--- src/rtl/wdt_pkg.sv ---
// Shared types and sizing helpers for the watchdog kick supervisor.
package wdt_pkg;

   typedef enum logic [1:0] {
      IDLE  = 2'd0,
      RUN   = 2'd1,
      WARN  = 2'd2,
      FATAL = 2'd3
   } wdt_state_e;

   // Width of the escalation counter: must hold WARN_LIMIT itself.
   function automatic int warn_cnt_width(input int limit);
      return $clog2(limit + 1);
   endfunction

endpackage

--- src/rtl/wdt_kick_ctrl_kick_tracker.sv ---
// Per-period kick accumulator: records which enabled clients kicked and
// flags when the current round is complete.
module kick_tracker #(
   parameter int N = 4
) (
   input  logic         i_clk,
   input  logic         i_reset_n,
   input  logic         i_en,
   input  logic         i_clr,
   input  logic [N-1:0] i_mask,
   input  logic [N-1:0] i_kick,
   output logic         o_round_complete,
   output logic [N-1:0] o_missing
);

   logic [N-1:0] r_kicked;
   logic [N-1:0] w_kick_m;

   assign w_kick_m         = i_kick & i_mask;
   // A kick arriving in the completing cycle closes the current round.
   assign o_round_complete = ((r_kicked | w_kick_m) == i_mask);
   assign o_missing        = i_mask & ~r_kicked;

   always_ff @(posedge i_clk or negedge i_reset_n) begin
      if (!i_reset_n) begin
         r_kicked <= '0;
      end else if (i_clr) begin
         r_kicked <= '0;
      end else if (i_en) begin
         r_kicked <= r_kicked | w_kick_m;
      end
   end

endmodule

--- src/rtl/wdt_kick_ctrl.sv ---
// Watchdog supervisor: arms a shared timer, restarts it once every enabled
// client has kicked, and escalates warning -> fatal reset on expiries.
module wdt_kick_ctrl
   import wdt_pkg::*;
#(
   parameter int N_CLIENTS  = 4,
   parameter int WD_CNT_W   = 16,
   parameter int WARN_LIMIT = 2
) (
   input  logic                 i_clk,
   input  logic                 i_reset_n,
   input  logic                 i_start,
   input  logic                 i_stop,
   input  logic [WD_CNT_W-1:0]  i_timeout,
   input  logic [N_CLIENTS-1:0] i_client_mask,
   input  logic [N_CLIENTS-1:0] i_kick,
   input  logic                 i_wd_irq,
   output logic                 o_wd_en,
   output logic                 o_wd_clear,
   output logic [WD_CNT_W-1:0]  o_wd_val,
   output logic                 o_warn_irq,
   output logic                 o_reset_req,
   output logic [N_CLIENTS-1:0] o_missing,
   output logic [1:0]           o_state
);

   localparam int                  WARN_CNT_W = warn_cnt_width(WARN_LIMIT);
   localparam logic [WARN_CNT_W:0] LIMIT_EXT  = WARN_LIMIT[WARN_CNT_W:0];

   wdt_state_e             r_state;
   logic [N_CLIENTS-1:0]   r_mask;
   logic [N_CLIENTS-1:0]   r_missing;
   logic [WD_CNT_W-1:0]    r_wd_val;
   logic [WARN_CNT_W-1:0]  r_warn_cnt;
   logic                   r_wd_en;
   logic                   r_wd_clear;
   logic                   r_warn_irq;
   logic                   r_reset_req;

   logic                   w_active;
   logic                   w_start_ok;
   logic                   w_irq_eval;
   logic                   w_round_complete;
   logic                   w_trk_clr;
   logic [N_CLIENTS-1:0]   w_missing;
   logic [WARN_CNT_W:0]    w_warn_sum;
   logic                   w_escalate;

   function automatic logic [WARN_CNT_W-1:0] sat_inc(input logic [WARN_CNT_W-1:0] v);
      logic [WARN_CNT_W:0] s;
      s = {1'b0, v} + {{WARN_CNT_W{1'b0}}, 1'b1};
      if (s > LIMIT_EXT) sat_inc = LIMIT_EXT[WARN_CNT_W-1:0];
      else               sat_inc = s[WARN_CNT_W-1:0];
   endfunction

   assign w_active   = (r_state == RUN) || (r_state == WARN);
   assign w_start_ok = i_start && (i_client_mask != '0) && (i_timeout != '0);
   // The timer's irq is still high during our clear cycle; ignore it then.
   assign w_irq_eval = w_active && i_wd_irq && !r_wd_clear;
   assign w_trk_clr  = i_stop || !w_active || w_round_complete || w_irq_eval;
   assign w_warn_sum = {1'b0, r_warn_cnt} + {{WARN_CNT_W{1'b0}}, 1'b1};
   assign w_escalate = (w_warn_sum >= LIMIT_EXT);

   kick_tracker #(
      .N (N_CLIENTS)
   ) u_kick_tracker (
      .i_clk            (i_clk),
      .i_reset_n        (i_reset_n),
      .i_en             (w_active),
      .i_clr            (w_trk_clr),
      .i_mask           (r_mask),
      .i_kick           (i_kick),
      .o_round_complete (w_round_complete),
      .o_missing        (w_missing)
   );

   always_ff @(posedge i_clk or negedge i_reset_n) begin
      if (!i_reset_n) begin
         r_state     <= IDLE;
         r_mask      <= '0;
         r_wd_val    <= '0;
         r_warn_cnt  <= '0;
         r_wd_en     <= 1'b0;
         r_wd_clear  <= 1'b0;
         r_warn_irq  <= 1'b0;
         r_reset_req <= 1'b0;
         r_missing   <= '0;
      end else begin
         r_wd_clear <= 1'b0;
         if (i_stop) begin
            r_state     <= IDLE;
            r_wd_en     <= 1'b0;
            r_warn_irq  <= 1'b0;
            r_reset_req <= 1'b0;
            r_missing   <= '0;
            r_warn_cnt  <= '0;
         end else begin
            case (r_state)
               IDLE: begin
                  if (w_start_ok) begin
                     r_mask   <= i_client_mask;
                     r_wd_val <= i_timeout;
                     r_wd_en  <= 1'b1;
                     r_state  <= RUN;
                  end
               end
               RUN, WARN: begin
                  if (w_round_complete) begin
                     r_wd_clear <= 1'b1;
                     r_warn_cnt <= '0;
                     r_warn_irq <= 1'b0;
                     r_state    <= RUN;
                  end else if (w_irq_eval) begin
                     r_missing  <= w_missing;
                     r_warn_cnt <= sat_inc(r_warn_cnt);
                     if (w_escalate) begin
                        r_state     <= FATAL;
                        r_reset_req <= 1'b1;
                        r_wd_en     <= 1'b0;
                     end else begin
                        r_warn_irq <= 1'b1;
                        r_wd_clear <= 1'b1;
                        r_state    <= WARN;
                     end
                  end
               end
               default: ;
            endcase
         end
      end
   end

   assign o_wd_en     = r_wd_en;
   assign o_wd_clear  = r_wd_clear;
   assign o_wd_val    = r_wd_val;
   assign o_warn_irq  = r_warn_irq;
   assign o_reset_req = r_reset_req;
   assign o_missing   = r_missing;
   assign o_state     = r_state;

endmodule

--- config.mk ---
export PLATFORM = ihp-sg13g2
export DESIGN_NAME = wdt_kick_ctrl
export DESIGN_NICKNAME = d
export VERILOG_FILES = /design/src/rtl/wdt_pkg.sv /design/src/rtl/wdt_kick_ctrl_kick_tracker.sv /design/src/rtl/wdt_kick_ctrl.sv
export SDC_FILE = /design/constraint.sdc
export NUM_CORES = 1
export LEC_CHECK = 0
export BUFFER_PORTS_ARGS = -buffer_cell sg13g2_buf_4
export CAP_MARGIN = 15
export CORE_UTILIZATION = 47
export DETAILED_ROUTE_END_ITERATION = 10
export PLACE_DENSITY = 0.85
export REMOVE_ABC_BUFFERS = 1
export SETUP_SLACK_MARGIN = 0.3
export SLEW_MARGIN = 5
export SYNTH_ARGS = -nofsm -noshare
export SYNTH_HDL_FRONTEND = slang
export SYNTH_SLANG_ARGS = --single-unit
--- constraint.sdc ---
create_clock -name i_clk -period 1.1 [get_ports i_clk]
set_clock_uncertainty 0.05 [all_clocks]
set_input_delay 0.11 -clock i_clk [delete_from_list [all_inputs] [get_ports i_clk]]
set_output_delay 0.11 -clock i_clk [all_outputs]
set_load 0.05 [all_outputs]
==> flow_summary.ini, run 1 <==
[sta]
finalSetupViolations = 0
fanout_violations = 0
fmax_mhz = 932
whs_ns = 0.0263
layout_setup_ws_ns = 0.0266
slew_viol_final = 0
final.min_clock_period_ns = 1.07
worstMarginPinSlew_ns = 0.214
post-route-period-util_pct = 97.6
rsz0062_at_grt = yes
hold_viol = 0
slew-limit-headroom_pct = 91.5
tns_ns = 0

[floorplan]
die_h_um = 116
dieArea_um2 = 13300
nWellTaps = 0
pin_count = 55
core_um2 = 6060
initial_core_util_pct = 50.3
die_w_um = 116
fp-row-count = 20

[layout]
final_nets = 276
fill_cells = 262
antenna_cells = 0
layout_common_cells = 61 x buf_4, 28 x dfrbpq_1, 27 x buf_1
final_common_cell = buf_4
drive_gt1_share_pct = 42.2
final_area_um2 = 4440
syn2layout_area_growth_pct = 45.6

[critical_path]
critPathLaunch = u_kick_tracker.r_kicked[3]
arrival_ns = 1.12
cp-end-kind = flop
r2r_end = o_reset_req
r2r_slack_ns = 0.03
cp.required_ns = 1.15
critPathCapture = o_reset_req
path_max_fanout = 7
crit_type = reg2reg
r2r.worst_path.cells = 8
worstReg2RegStart = u_kick_tracker.r_kicked[3]
start_kind = flop

[drt]
first_pass_iters = 4
drc = 0
wl_um = 6680
via_per_inst = 5.78
drtIter0Drc = 99
antenna_left = 0
avgRoutedWirePerCell_um = 26.8
vias = 1440

[global_routing]
grt_pass1_vias = 1540
grt_antenna_before_repair = 0
track_usage_pct = 6.82
grt_pass1_wl_um = 10100
overflow = 0
grt_max_degree = 9

[power_and_ir_drop]
pwr-share-seq_pct = 57.0
combPwrFrac_pct = 26.6
ir_drop_uv = 9160
power.internal_mw = 2.82
p_leak_nw = 143
p_switching_mw = 0.931
switching_share_pct = 24.9
power_frac_clock_pct = 16.4
powerDensity_nw_per_um2 = 844

[clock_network]
cts_tree = built
clk_latency_ns = 0.22
clock-sinks = 36
clkTransAtPathRegs_ns = 0.04
clk_path_buf_depth = 2
cts-buffers-inserted = 9
root_buffer = buf_4
htreeDepth = 3

[placed_design]
placed_area_um2 = 3900
portBuffers = 54
place_ws_ns = -0.112
dpl.hpwl_um = 4940
gp_congestion = 0.591

[logic_synthesis]
postSynthAreaPerCell_um2 = 20.7
synthCells = 147
syn-cell-area_um2 = 3050
synth_cell_types = 27
ys_ff_latch = 36
ys_warn_count = 1
ys_seq_area_share_pct = 57.9

[run]
maxCapViolCount = 0

[min_path]
hp-class = in2reg

[status]
status = finished, final reports clean
## synth_stat cells
cell type / count / area (um^2)
a21o_1: 4 / 50.8
a21oi_1: 14 / 127
a22oi_1: 3 / 32.5
and2_1: 2 / 18.1
and3_1: 1 / 12.7
buf_1: 2 / 14.5
buf_16: 2 / 90.7
buf_2: 1 / 9.07
buf_8: 1 / 23.6
dfrbpq_1: 36 / 1760
inv_1: 6 / 32.7
mux2_1: 19 / 345
mux2_2: 1 / 20.0
nand2_1: 8 / 58.1
nand2b_1: 1 / 9.07
nand3_1: 7 / 63.5
nand4_1: 2 / 21.8
nor2_1: 9 / 65.3
nor2b_1: 10 / 90.7
nor3_1: 1 / 9.07
nor4_1: 4 / 43.5
nor4_2: 1 / 21.8
o21ai_1: 8 / 72.6
or2_1: 1 / 9.07
or4_1: 1 / 14.5
xnor2_1: 1 / 14.5
xor2_1: 1 / 14.5
## logic make-up (layout without fill, tap and decap cells)
family | count (synthesis) | count (layout) | share of synthesized area [%]
flip-flops | 36 | 36 | 57.9
multiplexers | 20 | 20 | 12.0
AO/OA/AOI/OAI | 29 | 29 | 9.28
XOR/XNOR | 2 | 2 | 0.952
AND/OR/NAND/NOR | 48 | 48 | 14.3
buffers and inverters | 12 | 114 | 5.60
## per-layer routing
metal	up-vias	track usage, %	routed length [um]
Metal5	-	0	0
Metal1	745	-	-
Metal2	651	17.4	3360
Metal4	0	0.315	264
Metal3	44	10.5	3050
## worst min-delay path by stage
stage	start	to	slack, ns	cells past startpoint
after floorplan	i_stop	o_missing[0]	0.11	1
after global placement	i_stop	o_missing[0]	0.21	2
after detailed placement	i_stop	o_missing[2]	0.21	2
after CTS	i_client_mask[1]	r_mask[1]	0.02	2
after global routing	i_client_mask[1]	r_mask[1]	0.01	2
final	i_client_mask[1]	r_mask[1]	0.03	2
## power groups by stage
stage | sequential [mW] | clock, mW | combinational [mW]
3_5_place_dp | 2.14 | 0 | 0.894
6_report | 2.14 | 0.613 | 0.998
3_3_place_gp | 2.14 | 0 | 0.875
4_1_cts | 2.14 | 0.619 | 0.960
5_1_grt | 2.16 | 0.672 | 1.05
2_1_floorplan | 2.39 | 0 | 0.247
## state kept, by name, summed over array words and instances (netlist names)
register and cells:
o_reset_req 1, r_mask 4, r_warn_cnt 2, o_missing 4, o_wd_val 16, o_state 2, o_wd_en 1, o_warn_irq 1
u_kick_tracker.r_kicked 4, o_wd_clear 1
## through the flow
stage          instances  util, %  power (mW)
2_1_floorplan        141        -        2.64
3_3_place_gp         219     64.3        3.01
3_5_place_dp         219     64.3        3.04
4_1_cts              243     70.9        3.72
5_1_grt              249     73.2        3.88
6_report             249     73.2        3.75
## layout make-up
type	instances	area (um^2)	area share, %
Clock buffer	9	131	2.94
Clock inverter	4	21.8	0.491
Inverter	6	32.7	0.736
Multi-Input combinational cell	99	1180	26.7
Sequential cell	36	1780	40.1
Timing Repair Buffer	95	1290	29.1
## worst max-delay path, stage by stage (launching register included)
cell and delay [ns]:
dfrbpq_2 0.19, buf_1 0.08, nor2b_2 0.04, a22oi_1 0.12, nand3_1 0.15, buf_2 0.15
buf_1 0.09, a21oi_2 0.06, nor2_1 0.04
## what timing repair did
item                                    CTS  global route
setup buffers                            10             6
gates resized for setup                  33            15
pin swaps                                18            13
endpoints found under the hold margin     4             0
endpoints found under the setup margin   38            38
hold buffers                              1             0
Note: power is estimated with default switching activity, not from simulation.
==> inputs of run 2 (changes only) <==
Settings changed: CORE_UTILIZATION 47 to 46, PLACE_DENSITY 0.85 to 0.84, SYNTH_HIERARCHICAL from default to 1.
==> run 2 against run 1 <==
The flow now finishes with violations (negative setup slack). Count of clock-buffer cells in the layout unchanged. Core utilization rose by 4.5 points. Global-route usage is 0.74 points higher. Sequential share of layout area down 2.2 points. Largest power group unchanged.
==> flow_summary.ini, run 2 <==
[status]
status = complete, but fails checks
violations = negative setup slack

[floorplan]
die_h_um = 115
nWellTaps = 0
fp-row-count = 20
die_w_um = 115
dieArea_um2 = 13300
initial_core_util_pct = 49.1
pin_count = 55
core_um2 = 6020

[critical_path]
cp-end-kind = flop
r2r.worst_path.cells = 8
path_max_fanout = 7
r2r_slack_ns = -0.07
max_stage_delay_ns = 0.22
crit_type = reg2reg
crit_family = simple AND/OR/NAND/NOR gates
arrival_ns = 1.20
cp_num_buf_inv = 2
worstReg2RegStart = r_mask[0]
path_cells = nor2b_2 > a22oi_1 > and4_2 > inv_2 > and3_2 > buf_1 > nor2b_1 > o21ai_1
start_kind = flop
critPathSlowestCell = and4_2
r2r_end = o_wd_en
cp.required_ns = 1.14

[min_path]
min_to = u_kick_tracker/r_kicked[0]
min_path_cells = 3
hp-class = in2reg
min_from = i_kick[0]

[logic_synthesis]
synth_ff_type = dfrbpq_1
synth_common_cells = 36 x dfrbpq_1, 19 x mux2_1, 17 x inv_1
ys_seq_area_share_pct = 59.6
synthCells = 146
yosys.area.top_type_share_pct = 59.6
post-synth-top-count-cell = dfrbpq_1
ys_ff_latch = 36
syn-cell-area_um2 = 2960
postSynthAreaPerCell_um2 = 20.3
yosys-top-cells-area = dfrbpq_1 60%, mux2_1 12%, a21oi_1 4.3%
yosysTopAreaCell = dfrbpq_1
synth_cell_types = 26
ys_warn_count = 4

[sta]
layout_setup_ws_ns = -0.0684
fmax_mhz = 856
final.min_clock_period_ns = 1.17
post-route-period-util_pct = 106
worstMarginPinSlew_ns = 0.241
slew-limit-headroom_pct = 90.4
finalSetupViolations = 12
fanout_violations = 0
slew_viol_final = 0
rsz0062_at_grt = yes
hold_viol = 0

[run]
maxCapViolCount = 0

[placed_design]
gp_congestion = 0.590
dpl.hpwl_um = 5100
portBuffers = 54
place_inst = 227

[layout]
final_common_cell = buf_4
layout.cells.non_filler = 263
largest_register_ffs = 16
drive_gt1_share_pct = 39.9
layout_common_cells = 60 x buf_4, 37 x buf_1, 30 x dfrbpq_1
antenna_cells = 0
final_nets = 290
syn2layout_area_growth_pct = 58.3

[drt]
vias = 1523
avgRoutedWirePerCell_um = 28.6
wl_metal4_um = 543
metal2_length_um = 3990
antenna_left = 0
drc = 0
wl_um = 7520
via_per_inst = 5.79
drtIter0Drc = 132
wl_metal3_um = 2970
first_pass_iters = 4

[clock_network]
cts_tree = built
htreeDepth = 3
clock-sinks = 36
clkTransAtPathRegs_ns = 0.04
root_buffer = buf_4
clk_latency_ns = 0.22
clk_path_buf_depth = 2
cts-buffers-inserted = 9

[global_routing]
overflow = 0
grt_antenna_before_repair = 0
grt_pass1_vias = 1570
track_usage_pct = 7.56
grt_pass1_wl_um = 11000
grt_max_degree = 9

[power_and_ir_drop]
p_total_mw = 4.32
ir_drop_uv = 7030
powerDensity_nw_per_um2 = 922
p_leak_nw = 132
-- run 2: changes by cell type after synthesis, sizes merged, moves of 2 or more --
cell / change
nor2: -6
nand2: -3
a22oi: +2
nor3: +2
a21o: -4
o21ai: -3
buf: -2
nand2b: +5
inv: +11
-- run 2: metrics by stage --
stage	area [um^2]	util [%]	setup slack, ns	hold slack [ns]	setup TNS (ns)
after global routing	4680	77.8	-0.141	0.0136	-1.32
after floorplan	2900	-	-0.527	0.113	-10.58
after global placement	3900	64.8	-0.0756	0.212	-1.64
final	4680	77.8	-0.0684	0.0342	-0.382
after CTS	4430	73.6	-0.0548	0.0219	-0.286
after detailed placement	3920	65.0	-0.155	0.215	-3.30
-- run 2: cell type report --
class                      count  area [um^2]
clock buffer                   9          131
multi-input combinational     89         1120
sequential                    36         1770
clock inverter                 4         21.8
timing repair buffer         108         1540
fill                         228         1340
inverter                      17         94.3
-- run 2: cells by family after synthesis --
| logic type | after synthesis | share of synthesized area (%) |
|---|---|---|
| simple gates | 43 | 14.2 |
| flops | 36 | 59.6 |
| compound gates | 25 | 8.15 |
| buf+inv | 21 | 5.27 |
| mux | 20 | 12.3 |
| xor+xnor | 1 | 0.491 |
-- run 2: per-layer routing --
layer | track usage [%] | share of wire, %
Metal3 | 10.9 | 40
Metal2 | 20.4 | 53
Metal4 | 0.176 | 7.2
Metal5 | 0 | 0.28
-- run 2: worst max path at each step --
stage	depth (start not counted)	endpoint	start	slack, ns
final	8	o_wd_en	r_mask[0]	-0.07
after detailed placement	6	o_wd_val[2]	i_timeout[10]	-0.16
after global routing	8	r_warn_cnt[0]	r_mask[0]	-0.14
after global placement	6	o_wd_val[12]	i_timeout[10]	-0.08
after floorplan	3	o_wd_val[15]	o_state[1]	-0.53
after CTS	8	r_warn_cnt[0]	r_mask[2]	-0.05
-- run 2: worst reg2reg max path: cells and delay by family (launching register included) --
kind / cells / stage delay, ns
AOI/OAI and AO/OA: 2 / 0.16
buffers and inverters: 2 / 0.12
and+or+nand+nor: 4 / 0.50
DFF: 1 / 0.20
-- run 2: repair_timing --
action                                 in CTS  in global routing
setup endpoints to repair                  38                 38
setup buffers                              14                  8
gates resized for setup                    32                 19
pin swaps                                  13                  6
hold buffers                                1                  0
endpoints found under the hold margin       4                  0
-- run 2: report_power, final --
group	switching [mW]	total (mW)	internal (mW)
sequential	0.130	2.26	2.13
clock	0.287	0.597	0.310
combinational	0.739	1.46	0.717
total	1.16	4.32	3.16
==> inputs of run 3 (changes only) <==
Settings changed: PLACE_DENSITY 0.84 to 0.77, SLEW_MARGIN 5 to 10.
==> run 3 against run 2 <==
The flow still finishes with violations (negative setup slack). Register-to-register slack about the same. Design area down 3.5%. Worst hold slack worse by 0.0067 ns. Sequential power about the same. Count of clock-buffer cells in the layout unchanged. Die area unchanged. Cell count down 2.7%. Sequential share of layout area up 1.4 points. Non-clock buffer count down 7. Largest power group unchanged. Highest routed layer unchanged.
==> flow_summary.ini, run 3 (synthesis gave the netlist of run 2 again) <==
[status]
status = complete, but fails checks
violations = negative setup slack

[power_and_ir_drop]
powerDensity_nw_per_um2 = 937
ir_drop_uv = 7600
p_total_mw = 4.24
p_leak_nw = 137

[floorplan]
core_um2 = 6020
nWellTaps = 0
die_w_um = 115
fp-row-count = 20
die_h_um = 115
dieArea_um2 = 13300
pin_count = 55
initial_core_util_pct = 49.1

[sta]
fmax_mhz = 851
rsz0062_at_grt = yes
worstMarginPinSlew_ns = 0.234
finalSetupViolations = 13
post-route-period-util_pct = 107
hold_viol = 0
slew-limit-headroom_pct = 90.7
slew_viol_final = 0
fanout_violations = 0
final.min_clock_period_ns = 1.17
layout_setup_ws_ns = -0.0747

[global_routing]
busiest_layer = Metal2
grt.metal3_usage_pct = 10.5
track_usage_pct = 6.89
grt_antenna_before_repair = 0
grt_max_degree = 9
grt_use_metal4_pct = 0.282
grt_pass1_wl_um = 10300
overflow = 0
grt_pass1_vias = 1555
grtUsagemetal2_pct = 17.7

[placed_design]
placed_area_um2 = 3920
portBuffers = 54
gp_congestion = 0.568
dpl.hpwl_um = 5100

[clock_network]
cts_tree = built
root_buffer = buf_4
clock-sinks = 36
cts-buffers-inserted = 9
clkTransAtPathRegs_ns = 0.04
htreeDepth = 3
clk_latency_ns = 0.22
clk_path_buf_depth = 2

[layout]
fill_cells = 247
final_common_cell = buf_4
drive_gt1_share_pct = 41.4
final_area_um2 = 4520
layout_common_cells = 60 x buf_4, 32 x buf_1, 29 x dfrbpq_1
final_nets = 283
syn2layout_area_growth_pct = 52.8
largest_register_ffs = 16
antenna_cells = 0

[drt]
avgRoutedWirePerCell_um = 26.3
antenna_left = 0
vias = 1450
via_per_inst = 5.66
drtIter0Drc = 80
wl_um = 6750
first_pass_iters = 4
drc = 0

[critical_path]
start_kind = flop
cp-end-kind = flop
cp.required_ns = 1.13
arrival_ns = 1.20
crit_type = reg2reg
path_max_fanout = 4

[run]
maxCapViolCount = 0

[min_path]
hp-class = in2reg
==> run 3: changes by cell type in the layout (fill, tap and decap cells not counted), moves of 2 or more <==
cell and delta:
buf_8 +2, nand2_2 +2, nand2_1 -2, buf_1 -5, buf_16 -4
==> run 3: final timing paths <==
kind	cells after the start	endpoint	startpoint	slack (ns)
max	7	o_state[0]	r_mask[1]	-0.07
min	3	u_kick_tracker/r_kicked[2]	i_kick[2]	0.03
max reg2reg	7	o_state[0]	r_mask[1]	-0.07
min reg2reg	2	o_reset_req	o_reset_req	0.25
max in group asynchronous	2	o_wd_val[5]	i_reset_n	0.65
min in group asynchronous	1	o_wd_val[12]	i_reset_n	0.05
==> run 3: stage by stage <==
step / instances / setup TNS, ns / worst slack, ns / hold WS, ns / utilization (%)
after floorplan: 142 / -10.58 / -0.527 / 0.113 / -
after global placement: 228 / -2.27 / -0.111 / 0.220 / 65.1
after detailed placement: 228 / -3.85 / -0.151 / 0.220 / 65.1
after CTS: 248 / -0.457 / -0.0549 / 0.0197 / 71.2
after global routing: 256 / -1.49 / -0.145 / 0.0160 / 75.1
final: 256 / -0.540 / -0.0747 / 0.0276 / 75.1
==> run 3: power breakdown <==
group | switching (mW) | internal, mW | total [mW]
combinational | 0.716 | 0.667 | 1.38
clock | 0.290 | 0.310 | 0.600
sequential | 0.120 | 2.13 | 2.25
total | 1.13 | 3.11 | 4.24
==> run 3: critical path: stages, from the launching register on <==
cell	delay [ns]
dfrbpq_2	0.20
nor2b_2	0.09
a22oi_1	0.08
and4_2	0.23
buf_8	0.09
o21ai_1	0.08
nor2b_1	0.09
a221oi_1	0.13
==> run 3: area by class of cell <==
class	instances	area, um^2	share of cell area, %
Timing Repair Buffer	101	1370	30.3
Sequential cell	36	1780	39.3
Clock buffer	9	131	2.89
Inverter	17	94.3	2.09
Multi-Input combinational cell	89	1130	25.0
Clock inverter	4	21.8	0.482
==> run 3: what timing repair did <==
action / CTS / global route
resized for setup: 27 / 21
setup buffers: 6 / 8
pin swaps: 8 / 11
hold buffers: 1 / 0
endpoints found under the setup margin: 38 / 37
endpoints found under the hold margin: 4 / 0
==> run 3: layer usage <==
metal,routed length [um],up-vias
Metal2,3590,643
Metal4,301,3
Metal3,2840,48
Metal5,18,-
Metal1,-,756
